<file path="config.mk">
export PLATFORM = asap7
export DESIGN_NAME = vc_output_scheduler
export DESIGN_NICKNAME = d
export VERILOG_FILES = /design/src/rtl/vc_output_scheduler_pkg.sv /design/src/rtl/vc_output_scheduler_rr_pick.sv /design/src/rtl/vc_output_scheduler.sv
export SDC_FILE = /design/constraint.sdc
export NUM_CORES = 1
export LEC_CHECK = 0
export ABC_AREA = 1
export BUFFER_PORTS_ARGS = -buffer_cell BUFx4_ASAP7_75t_R
export CORE_ASPECT_RATIO = 0.7
export CORE_MARGIN = 0.5
export CORE_UTILIZATION = 35
export CORNER = BC
export CTS_CLUSTER_DIAMETER = 40
export DETAILED_ROUTE_END_ITERATION = 6
export SLEW_MARGIN = 20
export SYNTH_ARGS = -nofsm -noshare
export SYNTH_HDL_FRONTEND = slang
export SYNTH_SLANG_ARGS = --single-unit
</file>
<file path="constraint.sdc">
# times in ps, capacitances in fF
create_clock -name clk -period 385 [get_ports clk]
set_input_delay 38.5 -clock clk [delete_from_list [all_inputs] [get_ports clk]]
set_output_delay 38.5 -clock clk [all_outputs]
set_load 1 [all_outputs]
</file>
<file path="src/rtl/vc_output_scheduler_pkg.sv">
// Shared constants and types for the per-output-port VC scheduler.
// Holds the VC encodings, router direction codes and the per-VC buffer state type.
package vc_output_scheduler_pkg;

    // Virtual channel encodings: even-phase and odd-phase channels
    localparam logic VC_EVEN = 1'b0;
    localparam logic VC_ODD  = 1'b1;

    // Default datapath sizing
    localparam int DATA_WIDTH_DEF = 64;
    localparam int NUM_REQ_DEF    = 4;

    // One-hot output direction codes shared with the input interface
    localparam logic [4:0] DIR_W  = 5'b00001;
    localparam logic [4:0] DIR_E  = 5'b00010;
    localparam logic [4:0] DIR_N  = 5'b00100;
    localparam logic [4:0] DIR_S  = 5'b01000;
    localparam logic [4:0] DIR_PE = 5'b10000;

    // Per-VC buffer state; the full flag is the whole state machine
    typedef enum logic {
        VC_EMPTY = 1'b0,
        VC_FULL  = 1'b1
    } vc_state_e;

endpackage

</file>
<file path="src/rtl/vc_output_scheduler_rr_pick.sv">
// Round-robin picker: returns the first eligible index at or after ptr,
// wrapping from N-1 back to 0, as both a one-hot grant and a binary index.
module rr_pick #(
    parameter  int N  = 4,
    localparam int IW = $clog2(N)
) (
    input  logic [N-1:0]  eligible,
    input  logic [IW-1:0] ptr,
    output logic [N-1:0]  grant,
    output logic [IW-1:0] index,
    output logic          any
);

    int unsigned idx;

    // Scan N positions starting at ptr and keep the first eligible one
    always_comb begin
        grant = '0;
        index = '0;
        any   = 1'b0;
        idx   = 0;
        for (int k = 0; k < N; k++) begin
            idx = int'(ptr) + k;
            if (idx >= N) begin
                idx = idx - N;
            end
            if (!any && eligible[idx]) begin
                any        = 1'b1;
                index      = IW'(idx);
                grant[idx] = 1'b1;
            end
        end
    end

endmodule

</file>
<file path="src/rtl/vc_output_scheduler.sv">
// Per-output-port scheduler: two VCs share one link. Each cycle the VC equal to
// polarity drains to the link and the other VC may be filled from the requesters.
//
// Handshake semantics: on the link side a flit transfers on a posedge where
// send_out && receive_out; send_out never drops and data_out never changes until
// that transfer. On the request side req_valid is the valid; clear is the
// accept, a one-hot pulse meaning "your flit is taken at this edge"; requesters
// keep req_valid/data_in steady until they see clear. clear does not depend on
// receive_out, so no combinational loop forms through the input interfaces.
module vc_output_scheduler
    import vc_output_scheduler_pkg::*;
#(
    parameter int DATA_WIDTH = DATA_WIDTH_DEF,
    parameter int NUM_REQ    = NUM_REQ_DEF
) (
    input  logic                          clk,
    input  logic                          reset,
    input  logic                          polarity,
    input  logic [NUM_REQ-1:0]            req_valid,
    input  logic [NUM_REQ-1:0]            req_vc,
    input  logic [NUM_REQ*DATA_WIDTH-1:0] data_in,
    output logic [NUM_REQ-1:0]            clear,
    output logic                          send_out,
    input  logic                          receive_out,
    output logic [DATA_WIDTH-1:0]         data_out,
    output logic [1:0]                    vc_full
);

    localparam int PW = $clog2(NUM_REQ);

    logic                  link_vc;
    logic                  fill_vc;
    logic [NUM_REQ-1:0]    eligible;
    logic [NUM_REQ-1:0]    pick_grant;
    logic [PW-1:0]         pick_index;
    logic                  pick_any;
    logic                  fill_go;
    logic                  drain;
    logic [DATA_WIDTH-1:0] req_data [NUM_REQ];

    vc_state_e             state_q [2];
    vc_state_e             state_d [2];
    logic [DATA_WIDTH-1:0] buf_q   [2];
    logic [DATA_WIDTH-1:0] buf_d   [2];
    logic [PW-1:0]         ptr_q   [2];
    logic [PW-1:0]         ptr_d   [2];

    // Phase split: one VC talks to the link while the other is being filled
    assign link_vc = polarity;
    assign fill_vc = ~polarity;

    // Unpack requester flits and mark those targeting the fill VC
    always_comb begin
        eligible = '0;
        for (int i = 0; i < NUM_REQ; i++) begin
            req_data[i] = data_in[i*DATA_WIDTH +: DATA_WIDTH];
            eligible[i] = req_valid[i] && (req_vc[i] == fill_vc);
        end
    end

    // Only the fill VC arbitrates this cycle, so one picker serves both VCs
    rr_pick #(
        .N (NUM_REQ)
    ) u_rr_pick (
        .eligible (eligible),
        .ptr      (ptr_q[fill_vc]),
        .grant    (pick_grant),
        .index    (pick_index),
        .any      (pick_any)
    );

    // A grant needs an empty fill buffer; held off entirely while in reset
    assign fill_go  = reset && pick_any && (state_q[fill_vc] == VC_EMPTY);
    assign clear    = fill_go ? pick_grant : '0;

    // Link side is decoded straight from the registers
    assign send_out = (state_q[link_vc] == VC_FULL);
    assign data_out = buf_q[link_vc];
    assign drain    = send_out && receive_out;
    assign vc_full  = {state_q[VC_ODD] == VC_FULL, state_q[VC_EVEN] == VC_FULL};

    // Next state: drain the link VC on handshake, load the fill VC on grant
    always_comb begin
        state_d = state_q;
        buf_d   = buf_q;
        ptr_d   = ptr_q;
        if (drain) begin
            state_d[link_vc] = VC_EMPTY;
        end
        if (fill_go) begin
            state_d[fill_vc] = VC_FULL;
            buf_d[fill_vc]   = req_data[pick_index];
            ptr_d[fill_vc]   = (pick_index == PW'(NUM_REQ - 1)) ? '0 : pick_index + 1'b1;
        end
    end

    // Per-VC state registers; reset discards any buffered flit
    always_ff @(posedge clk or negedge reset) begin
        if (!reset) begin
            for (int v = 0; v < 2; v++) begin
                state_q[v] <= VC_EMPTY;
                buf_q[v]   <= '0;
                ptr_q[v]   <= '0;
            end
        end else begin
            for (int v = 0; v < 2; v++) begin
                state_q[v] <= state_d[v];
                buf_q[v]   <= buf_d[v];
                ptr_q[v]   <= ptr_d[v];
            end
        end
    end

endmodule

</file>
## Word level (Yosys, flattened, before mapping)

Cells that the tools add are included.

| cells by class | value |
|---|---|
| multipliers | 0 |
| shifts and indexed selects | 0 |
| magnitude comparators | 17 |
| divide/modulo/power cells | 0 |
| add/subtract/negate cells | 8 |
| mux-type cells | 61 |
| bitwise operators | 11 |
| reduce and logical (&&, ||, !) cells | 19 |
| equal/unequal tests | 5 |

Operators with widths:

| kind | count |
|---|---|
| two-way mux 64 bit | 6 |
| binary-select mux 64 bit (select 2 bit) | 1 |
| bitwise mux 128 bit | 1 |
| >= comparator 32 x 1 -> 1 bit (second input constant) | 4 |
| < comparator 32 x 3 -> 1 bit (second input constant) | 4 |
| two-way mux 32 bit | 4 |
| >= comparator 32 x 3 -> 1 bit (second input constant) | 3 |
| subtractor 32 x 3 -> 32 bit (second input constant) | 3 |
| demux 64 bit (select 1 bit) | 1 |
| two-way mux 2 bit | 11 |
| two-way mux 1 bit | 20 |
| two-way mux 4 bit | 5 |
| logical AND 1 bit | 16 |
| OR 4 bit | 3 |
| binary-select mux 1 bit (select 2 bit) | 4 |
| demux 1 bit (select 2 bit) | 4 |
| adder 2 x 2 -> 3 bit (second input constant) | 2 |
| bitwise mux 4 bit | 1 |
| == test 1 bit | 4 |
| >= comparator 2 bit (second input constant) | 2 |
| < comparator 2 x 1 -> 1 bit (second input constant) | 2 |
| inverter 1 -> 2 bit | 2 |
| subtractor 2 x 3 -> 4 bit (second input constant) | 1 |
| adder 2 x 1 -> 3 bit (second input constant) | 1 |
| 12 further kinds | 16 |

| word-level totals | value |
|---|---|
| bits of input ports | 268 |
| logic and storage cells | 127 |
| memory bits (read-only) | 0 |
| bits in registers | 134 |
| bits in latches | 0 |
| RAM bits | 0 |
| memories kept | 0 |

## Longest topological paths before layout

Gate-level depths: netlist of run 1.

| logic depth | value |
|---|---|
| depth in word-level cells | 24 |
| gate-level depth with buffers | 17 |
| gate-level depth less buffers | 15 |

## By module

From an unflattened synthesis of run 1, not the netlist that was laid out.

| second synthesis, totals | value |
|---|---|
| cells, all modules | 1449 |
| area total of the unflattened synthesis | 172.350 sq um |

By module, submodules not included:

| module | cells each | times used | area each (sq um) |
|---|---|---|---|
| vc_output_scheduler | 1372 | 1 | 163.777 |
| rr_pick | 77 | 1 | 8.573 |

## Least setup slack after synthesis of run 1

OpenSTA, ideal clock, no wires.

| timing path | value |
|---|---|
| kind | flip-flop to output port |
| start point | register ptr_q[0] in the netlist's numbering |
| end point | output clear[1] |
| data arrival time | 273.8 ps |
| stages on the path, launching flop included | 16 |
| setup slack | 72.7 ps |
| required time | 346.5 ps |
| cells stage by stage | DFFASRHQNx1 INVx1 NOR2x1 NOR2x2 BUFx6f NOR2x1 OAI21x1 NAND2x2 NOR2x1 NOR2x1 OAI21x1 BUFx3 BUFx2 AND2x2 INVx1 NOR2x1 |

| between the ends | value |
|---|---|
| word-level cells in the longest chain between the ends | 20 |

Ends and longest elaborated chain:

| element | RTL line | source |
|---|---|---|
| start: declaration | vc_output_scheduler.sv:45 | `logic [PW-1:0] ptr_q [2];` |
| start signal: indexed assignment | vc_output_scheduler.sv:109 | `ptr_q[v] <= ptr_d[v];` |
| two-way mux 2 bit (implied by the code) (*) (3 in series) | vc_output_scheduler.sv:66 | `.ptr (ptr_q[fill_vc]),` |
| branches (longest 16 deep; another with subtractor 32 x 3 -> 32 bit) | n/a |  |
| two-way mux 4 bit (*) | vc_output_scheduler.sv:74 | `assign clear = fill_go ? pick_grant : '0;` |
| end: declaration | vc_output_scheduler.sv:22 | `output logic [NUM_REQ-1:0] clear,` |

Mark *: on every way between the ends. The select of a mux whose other input is x is not followed.

## Worst setup path in the final report of run 1

Ends and elaborated chain as after synthesis.

==> flow_metrics.env, run 1 <==
export IMPL_worstPathMaxFanout=7
export IMPL_grt_pass1_wl_um=6140
export IMPL_final_layout_size_suffix_gt1_share_pct=29.5
export IMPL_cts_root_buffer_cell="BUFx8"
export IMPL_synth_top_cell_area_share_pct=31.6
export IMPL_dp_hpwl_um=2980
export IMPL_worstSetupStartpointType="register"
export IMPL_gr_total_overflow=0
export IMPL_io_buffer_count=338
export IMPL_total_leakage_power_nw=120
export IMPL_dr_wl_m3_um=1760
export IMPL_drtAntennaViolNets=0
export IMPL_tritoncts="built"
export IMPL_netlist_instances=1320
export IMPL_dieWidth_um=26.6
export IMPL_drtPass1Iterations=4
export IMPL_vias=12700
export IMPL_fin_cells=1967
export IMPL_synth_avg_cell_area_um2=0.122
export IMPL_htree_levels=4
export IMPL_fp_dieArea_um2=504
export IMPL_synthesis_area_um2=161
export IMPL_rows=66
export IMPL_io_pins=339
export IMPL_final_nets=2057
export IMPL_post_drt_wl_per_cell_um=1.98
export IMPL_grt_total_usage_pct=9.51
export IMPL_first_global_vias=12200
export IMPL_hold_path_class="in2async"
export IMPL_initialDrtViolationCount=204
export IMPL_ys_ff_latch=134
export IMPL_cap_violations=0
export IMPL_skew_ps=6.88
export IMPL_final_setup_viol_count=0
export IMPL_clk_path_buf_depth=2
export IMPL_cp_top_family="simple AND/OR/NAND/NOR gates"
export IMPL_period_needed_ps=370
export IMPL_timing_fmax_mhz=2710
export IMPL_cp_end_kind="output pin"
export IMPL_arrival_ps=331
export IMPL_wl_m4_um=375
export IMPL_slew_violations=0
export IMPL_required_ps=347
export IMPL_clkTransAtPathRegs_ps=10
export IMPL_fin_setup_tns_ps=0
export IMPL_outcome="finished clean"
export IMPL_cp_cell_sequence="INVx1, NOR2x1, NOR2x2, BUFx6f, BUFx3, NOR2x1, OAI21x1, NAND2x1, NAND2x1, OAI21x1, OAI21x1, BUFx6f, AND2x2, INVx1, NOR2x1, BUFx4"
export IMPL_max_slew_margin_pct=34.3
export IMPL_cts_sinks=134
export IMPL_num_antenna_cells=0
export IMPL_synthDistinctLibCells=28
export IMPL_start_util_pct=35.3
export IMPL_drc=0
export IMPL_worst_pin_slew_ps=210
export IMPL_critPathBufInv=6
export IMPL_vdd_ir_drop_max_mv=6.59
export IMPL_dp_cells=1919
export IMPL_wl_um=3890
export IMPL_path_class="reg2out"
export IMPL_place_gp_congestion=0.556
export IMPL_power_density_nw_per_um2=27300
export IMPL_synth_largest_area_cell="DFFASRHQNx1"
export IMPL_seq_area_frac_synth_pct=31.6
export IMPL_ys_top_cells_by_area="DFFASRHQNx1, NAND2x1, OAI21x1"
export IMPL_crit_slowest_cell="DFFASRHQNx1"
export IMPL_area_delta_synth_final_pct=32.1
export IMPL_ys_warn_count=1
export IMPL_coreArea_um2=455
export IMPL_post_route_period_util_pct=96.0
export IMPL_wl_m2_um=1630
export IMPL_cts_buffers_inserted=17
export IMPL_max_stage_delay_ps=50
export IMPL_fp_dieH_um=18.9
export IMPL_grt_max_degree=71
export IMPL_hold_viol_final=0
export IMPL_vias_per_cell=6.48
export IMPL_clk_latency_ps=62
[routing by layer]
layer,up-vias,part of all wire [%],global-route usage (%)
M4,224,9.6,3.57
M5,0,3.3,2.34
M3,723,45,17.2
M1,4969,-,-
M6,0,0,0
M7,-,0,0
M2,6829,42,23.8
[synthesized netlist by cell type]
master	n
BUFx4f	11
OA21x2	3
INVx2	1
TIEHIx1	1
OR2x2	64
AOI22x1	2
BUFx2	49
OAI21x1	207
AND2x2	2
NOR3x1	2
DFFASRHQNx1	134
XNOR2x2	5
BUFx4	3
XOR2x2	5
NOR2x2	3
AOI21x1	77
AO221x1	1
NAND2x2	3
INVx1	83
AND5x1	1
BUFx3	19
NAND2x1	345
OR4x1	1
BUFx6f	6
NOR2x1	221
AO21x1	68
BUFx5	2
NAND3x1	1
[worst min-delay path, stage by stage]
cell and delay [ps]:
BUFx2 10, BUFx2 11, BUFx4 21
[final cells by class]
class                      count  area (µm²)
fill                        2452         243
sequential                   134        50.8
multi-input combinational   1011        98.6
tap                          166        4.84
tie                          134        5.86
inverter                      84        3.70
clock buffer                  21        6.08
timing repair buffer         407        41.7
clock inverter                10       0.831
[path summary, 6_finish.rpt]
check                                 start         end  slack (ps)  cells past startpoint
worst min-delay path                  reset   buf_q[33]           4                      3
worst max register to register     ptr_q[0]   buf_q[29]          19                     13
min in group clk                receive_out  vc_full[0]           9                      4
worst max-delay path               ptr_q[0]    clear[1]          15                     16
worst min register to register   vc_full[1]  vc_full[1]          46                      1
max in group asynchronous             reset  buf_q[112]         295                      4
[cells by family after synthesis]
| group | synth area share, % |
|---|---|
| simple gates | 35.4 |
| xor+xnor | 0.998 |
| other cells | 0.0272 |
| buf+inv | 7.23 |
| flops | 31.6 |
| compound gates | 24.8 |
[registers in the layout (all words and copies together) (netlist names)]
register / cells
buf_q: 128
ptr_q: 4
vc_full: 2
[power by group]
group,switching [W],internal (W)
Clock,0.000261,0.000466
Combinational,0.00256,0.00150
Sequential,0.000131,0.000872
Total,0.00295,0.00284
[through the flow]
stage          worst slack (ps)  hold slack, ps  power, W  area [µm²]  util [%]
2_1_floorplan              72.7            21.6   0.00434         167         -
3_3_place_gp               1.23            45.9   0.00501         204      44.7
3_5_place_dp              -4.21            45.2   0.00502         204      44.7
4_1_cts                    1.17           0.204   0.00578         211      46.4
5_1_grt                  -0.428            1.16   0.00604         212      46.7
6_report                   15.3            3.86   0.00579         212      46.7
[repair_timing]
action,CTS,global route
pin swaps,3,4
hold buffers,5,0
setup buffers,5,7
endpoints found under the setup margin,2,2
resized for setup,0,9
hold endpoints to repair,23,0
[cells in the final DEF (no fill, tap or decap), types with 3 or more instances in the layout]
cell,Yosys,routed
BUFx3,19,44
INVx3,0,5
INVx1,83,82
BUFx6f,6,18
XNOR2x2,5,5
INVx4,0,3
OAI21x1,207,207
BUFx12,0,3
XOR2x2,5,5
NAND2x1,345,342
BUFx4,3,337
OR2x2,64,64
OA21x2,3,3
DFFASRHQNx1,134,134
AOI21x1,77,77
BUFx16f,0,16
BUFx2,49,6
NOR2x1,221,218
NAND2x2,3,6
NOR2x2,3,6
AO21x1,68,68
TIEHIx1,1,134
No activity file was read; power rests on OpenSTA's default activity.
==> run 2, diff against run 1 <==
--- a/config.mk
+++ b/config.mk
@@ -5,14 +5,13 @@
 export SDC_FILE = /design/constraint.sdc
 export NUM_CORES = 1
 export LEC_CHECK = 0
-export ABC_AREA = 1
 export BUFFER_PORTS_ARGS = -buffer_cell BUFx4_ASAP7_75t_R
 export CORE_ASPECT_RATIO = 0.7
-export CORE_MARGIN = 0.5
 export CORE_UTILIZATION = 35
 export CORNER = BC
 export CTS_CLUSTER_DIAMETER = 40
 export DETAILED_ROUTE_END_ITERATION = 6
+export MAX_ROUTING_LAYER = M5
 export SLEW_MARGIN = 20
 export SYNTH_ARGS = -nofsm -noshare
 export SYNTH_HDL_FRONTEND = slang
==> run 2 against run 1 <==
Clock-buffer cell count rose by 1; flip-flop and latch count did not move; sequential share of layout area increased by 2.7 points; clock power is 1% higher; sequential power rose by 5%; fmax up 15%; worst hold slack worse by 1.2 ps; combinational power shrank 61%; utilization increased by 0.20 points; critical endpoint unchanged.
==> flow_metrics.env, run 2 <==
export IMPL_outcome="finished clean"
export IMPL_ys_warn_count=1
export IMPL_io_pins=339
export IMPL_cts_buffers_inserted=17
export IMPL_reg2reg_to="buf_q[35]"
export IMPL_place_gp_congestion=0.595
export IMPL_hold_path_class="in2reg"
export IMPL_cts_setup_buffers=0
export IMPL_worstPathMaxFanout=71
export IMPL_arrival_ps=283
export IMPL_hp_start="polarity"
export IMPL_fill_cells=1987
export IMPL_dieWidth_um=26.4
export IMPL_grt_total_usage_pct=12.6
export IMPL_cts_sinks=134
export IMPL_hold_viol_final=0
export IMPL_first_global_vias=11100
export IMPL_grt_max_degree=130
export IMPL_coreArea_um2=407
export IMPL_most_common_layout_cells="BUFx4, AO21x1, NAND2x1"
export IMPL_synth_async_reset_ratio_pct=100
export IMPL_power_density_nw_per_um2=17700
export IMPL_final_nets=1695
export IMPL_cts_resized=0
export IMPL_initialDrtViolationCount=162
export IMPL_ys_top_cells_by_area="DFFASRHQNx1, OA221x2, AO21x1"
export IMPL_wl_um=4070
export IMPL_synthFlopType="DFFASRHQNx1"
export IMPL_synthesis_area_um2=145
export IMPL_ys_ff_latch=134
export IMPL_post_drt_wl_per_cell_um=2.60
export IMPL_synth_largest_area_cell="DFFASRHQNx1"
export IMPL_worstRegToRegCells=8
export IMPL_post_route_util_pct=46.9
export IMPL_drtAntennaViolNets=0
export IMPL_rsz0062_at_grt="no"
export IMPL_num_antenna_cells=0
export IMPL_cts_root_buffer_cell="BUFx8"
export IMPL_hold_path_depth=2
export IMPL_final_setup_viol_count=0
export IMPL_fin_setup_tns_ps=0
export IMPL_io_buffer_count=338
export IMPL_drc=0
export IMPL_vdd_ir_drop_max_mv=5.76
export IMPL_synth_common_cells="AO21x1, NAND2x1, DFFASRHQNx1, AND3x1, OA221x2"
export IMPL_clk_path_buf_depth=2
export IMPL_slew_violations=0
export IMPL_final_common_cell="BUFx4"
export IMPL_post_route_period_util_pct=83.5
export IMPL_reg2reg_slack_ps=77
export IMPL_drtPass1Iterations=3
export IMPL_dp_hpwl_um=2880
export IMPL_top_register="buf_q"
export IMPL_synth_avg_cell_area_um2=0.144
export IMPL_max_slew_margin_pct=30.7
export IMPL_netlist_instances=1010
export IMPL_clkTransAtPathRegs_ps=10
export IMPL_area_delta_synth_final_pct=31.2
export IMPL_final_layout_size_suffix_gt1_share_pct=43.3
export IMPL_clk_latency_ps=61
export IMPL_cap_violations=0
export IMPL_cp_end_kind="output pin"
export IMPL_required_ps=347
export IMPL_largest_register_ffs=128
export IMPL_hold_end="vc_full[1]"
export IMPL_synth_top_cell_area_share_pct=34.9
export IMPL_period_needed_ps=321
export IMPL_fp_dieH_um=19.1
export IMPL_seq_area_frac_synth_pct=34.9
export IMPL_gr_total_overflow=0
export IMPL_skew_ps=6.92
export IMPL_worst_pin_slew_ps=222
export IMPL_rows=62
export IMPL_worstSetupStartpointType="register"
export IMPL_tritoncts="built"
export IMPL_synth_most_common_cell="AO21x1"
export IMPL_vias=11900
export IMPL_total_leakage_power_nw=103
export IMPL_path_class="reg2out"
export IMPL_r2r_start="ptr_q[3]"
export IMPL_synthDistinctLibCells=26
export IMPL_start_util_pct=35.7
export IMPL_fp_dieArea_um2=502
export IMPL_timing_fmax_mhz=3110
export IMPL_htree_levels=4
export IMPL_vias_per_cell=7.58
export IMPL_grt_pass1_wl_um=6130
run 2: changes by cell type after synthesis, moves of 11 or more:
cell	change
NOR2x1	-219
NAND2x1	-207
OAI21x1	-206
AND3x1	+133
AO21x1	+129
OA221x2	+128
AOI21x1	-74
OA21x2	+68
OR2x2	-59
BUFx2	+33
INVx1	-14
BUFx3	-11
run 2: routing by layer:
layer	vias to the layer above	GRT usage, %	wire length, µm
M1	4362	-	-
M2	6508	21.8	1570
M3	759	18.4	1860
M4	230	4.02	427
M5	0	3.16	219
M6	0	-	0
M7	-	-	0
run 2: logic make-up (layout without fill, tap and decap cells):
logic type	after synthesis	count (layout)	synth area share [%]
AOI/OAI and AO/OA	405	405	38.1
DFF	134	134	34.9
xor gates and xnor gates	5	5	0.572
other	1	134	0.0301
and+or+nand+nor	290	290	17.5
buffers and inverters	175	472	8.82
run 2: worst max-delay path: stages, from the launching register on:
cell,delay (ps)
DFFASRHQNx1,45
AND2x2,20
AO21x2,23
AND2x2,18
OAI21x1,19
BUFx6f,24
AND2x2,27
AND3x1,20
BUFx4,19
run 2: worst max-delay path by stage:
stage               slack [ps]  depth (start not counted)  startpoint         end
floorplan                  145                         10    polarity  buf_q[116]
global placement            73                          9    polarity   buf_q[91]
detailed placement          71                          9    polarity   buf_q[90]
CTS                         58                          8    ptr_q[2]    clear[3]
global route                52                          8    ptr_q[3]    clear[3]
finish                      64                          8    ptr_q[2]    clear[1]
run 2: final cells by class:
cell class                 count  area, µm²  share of cell area (%)
inverter                      69       3.02                    1.58
clock buffer                  22       6.25                    3.28
timing repair buffer         371       38.5                    20.2
multi-input combinational    700       81.8                    42.9
tap                          124       3.62                    1.90
clock inverter                10      0.816                   0.428
tie                          134       5.86                    3.07
sequential                   134       50.8                    26.6
run 2: through the flow:
stage / hold WS [ps] / worst slack, ps / instances / area [µm²] / power, W
final: 2.69 / 63.5 / 1564 / 191 / 0.00337
after global routing: 2.13 / 52.4 / 1564 / 191 / 0.00348
after CTS: 0.336 / 57.7 / 1564 / 191 / 0.00339
after detailed placement: 43.7 / 71.1 / 1527 / 183 / 0.00265
after global placement: 44.5 / 72.6 / 1527 / 183 / 0.00264
after floorplan: 21.6 / 145 / 1143 / 151 / 0.00224
run 2: where the power goes:
part	switching (W)	total [W]	internal [W]
clock	0.000259	0.000737	0.000478
combinational	0.000666	0.00159	0.000922
sequential	0.000142	0.00105	0.000906
total	0.00107	0.00337	0.00231
run 2: repair_timing:
action / in CTS / in global routing
hold buffers: 5 / 0
endpoints found under the hold margin: 32 / 0
endpoints found under the setup margin: 0 / 0
==> run 3, diff against run 2 <==
==> constraint.sdc (replaced) <==
# times in ps, capacitances in fF
create_clock -name clk -period 300 [get_ports clk]
set_input_delay 30 -clock clk [delete_from_list [all_inputs] [get_ports clk]]
set_output_delay 30 -clock clk [all_outputs]
set_load 1 [all_outputs]
==> run 3 against run 2 <==
Critical path depth rose by 2; highest routed layer unchanged; clock power up 30%; worst setup slack got worse by 60 ps; critical endpoint is now buf_q[93]; register-to-register slack got worse by 73 ps; flip-flop and latch count stayed put; largest power group unchanged; cell count up 2.0%; utilization is 1.0 points higher.
==> flow_metrics.env, run 3 (synthesis results as in run 2) <==
export IMPL_outcome="finished clean"
export IMPL_timing_fmax_mhz=3370
export IMPL_arrival_ps=349
export IMPL_dp_hpwl_um=3000
export IMPL_clkTransAtPathRegs_ps=11
export IMPL_critPathBufInv=3
export IMPL_coreArea_um2=407
export IMPL_wl_um=4250
export IMPL_reg2reg_slack_ps=4
export IMPL_required_ps=353
export IMPL_max_stage_delay_ps=43
export IMPL_top_register="buf_q"
export IMPL_cp_top_family="compound AO/OA/AOI/OAI gates"
export IMPL_grt_pass1_wl_um=6380
export IMPL_io_buffer_count=338
export IMPL_fin_setup_tns_ps=0
export IMPL_slew_violations=0
export IMPL_initialDrtViolationCount=251
export IMPL_first_global_vias=11100
export IMPL_htree_levels=4
export IMPL_dieWidth_um=26.4
export IMPL_fill_cells=2045
export IMPL_total_leakage_power_nw=109
export IMPL_clk_latency_ps=61
export IMPL_area_delta_synth_final_pct=34.0
export IMPL_period_needed_ps=296
export IMPL_most_common_layout_cells="BUFx4, AO21x1, NAND2x1"
export IMPL_max_slew_margin_pct=41.4
export IMPL_vias=12100
export IMPL_final_common_cell="BUFx4"
export IMPL_crit_slowest_cell="DFFASRHQNx1"
export IMPL_stdcell_area_um2=195
export IMPL_start_util_pct=35.7
export IMPL_rsz0062_at_grt="no"
export IMPL_worstSetupStartpointType="register"
export IMPL_fp_dieH_um=19.1
export IMPL_final_nets=1726
export IMPL_hold_path_class="in2reg"
export IMPL_crit_start="ptr_q[3]"
export IMPL_vdd_ir_drop_max_mv=6.50
export IMPL_skew_ps=6.31
export IMPL_tritoncts="built"
export IMPL_path_class="reg2reg"
export IMPL_regArea_um2=50.8
export IMPL_multi_input_area_um2=81.8
export IMPL_post_place_ws_ps=23.7
export IMPL_place_gp_congestion=0.609
export IMPL_fp_dieArea_um2=502
export IMPL_post_drt_wl_per_cell_um=2.66
export IMPL_final_layout_size_suffix_gt1_share_pct=44.5
export IMPL_cap_violations=0
export IMPL_r2r_start="ptr_q[3]"
export IMPL_worstPathMaxFanout=60
export IMPL_cp_cell_sequence="AND2x2, AO21x1, AND2x2, OAI21x1, BUFx6f, BUFx3, BUFx24, AND3x1, AO21x1, OA221x2"
export IMPL_vias_per_cell=7.56
export IMPL_crit_path_end="buf_q[93]"
export IMPL_cp_end_kind="register"
export IMPL_reg2reg_to="buf_q[93]"
export IMPL_worst_slack_ps=3.54
export IMPL_dp_cells=1545
export IMPL_largest_register_ffs=128
export IMPL_drtAntennaViolNets=0
export IMPL_power_density_nw_per_um2=22500
export IMPL_cts_root_buffer_cell="BUFx8"
export IMPL_post_route_period_util_pct=98.8
export IMPL_num_antenna_cells=0
export IMPL_placed_area_um2=186
export IMPL_hold_viol_final=0
export IMPL_gr_total_overflow=0
export IMPL_cts_sinks=134
export IMPL_worstRegToRegCells=10
export IMPL_cts_buffers_inserted=17
export IMPL_final_setup_viol_count=0
export IMPL_worst_pin_slew_ps=187
export IMPL_fin_cells=1595
export IMPL_clk_path_buf_depth=2
export IMPL_worstSetupPathDepth=10
export IMPL_io_pins=339
export IMPL_grt_max_degree=128
export IMPL_drtPass1Iterations=3
export IMPL_drc=0
export IMPL_grt_total_usage_pct=13.2
export IMPL_rows=62
## run 3: changes by cell type in the layout (fill, tap and decap cells not counted), sizes merged
cell | before | now
INV | 79 | 77
BUF | 393 | 426
## run 3: layer usage
layer  vias up  wire [µm]  global-route usage, %
M6           0          0                      -
M3         779       1910                   18.8
M5           0        238                   3.69
M2        6610       1680                   23.7
M4         244        416                   3.70
M1        4423          -                      -
M7           -          0                      -
## run 3: how the worst min path moves through the flow
| stage | start | to | slack (ps) | depth (start not counted) |
|---|---|---|---|---|
| 2_1_floorplan | reset | buf_q[0] | 13 | 0 |
| 3_3_place_gp | reset | buf_q[80] | 39 | 1 |
| 3_5_place_dp | reset | buf_q[16] | 38 | 1 |
| 4_1_cts | receive_out | vc_full[1] | 1 | 4 |
| 5_1_grt | receive_out | vc_full[1] | 1 | 4 |
| 6_report | receive_out | vc_full[0] | 5 | 4 |
## run 3: worst min-delay path, cell delays in order
cell and delay [ps]:
BUFx2 10, BUFx4 16, BUFx2 14, AOI22x1 7
## run 3: power breakdown
part,switching [W],internal [W]
Sequential,0.000182,0.00116
Clock,0.000334,0.000625
Combinational,0.000861,0.00122
## run 3: metrics by stage
stage          utilization [%]  hold slack, ps  total power (W)
2_1_floorplan                -            13.1          0.00288
6_report                  47.9            4.81          0.00438
3_5_place_dp              45.6            38.2          0.00342
5_1_grt                   47.9            1.18          0.00452
3_3_place_gp              45.6            38.6          0.00341
4_1_cts                   47.6            1.47          0.00439
## run 3: final cells by class
| cell class | instances | area share [%] |
|---|---|---|
| Tie cell | 134 | 3.01 |
| Multi-Input combinational cell | 700 | 42.0 |
| Inverter | 69 | 1.55 |
| Clock buffer | 24 | 3.33 |
| Timing Repair Buffer | 402 | 21.8 |
| Tap cell | 124 | 1.86 |
| Sequential cell | 134 | 26.1 |
| Clock inverter | 8 | 0.367 |
## run 3: what timing repair did
action                     CTS  global route
pin swaps                    3             1
gates cloned                 1             0
setup buffers                2             8
setup endpoints to repair    3             3
hold buffers                 5             0
hold endpoints to repair     9             0
gates resized for setup      2             0
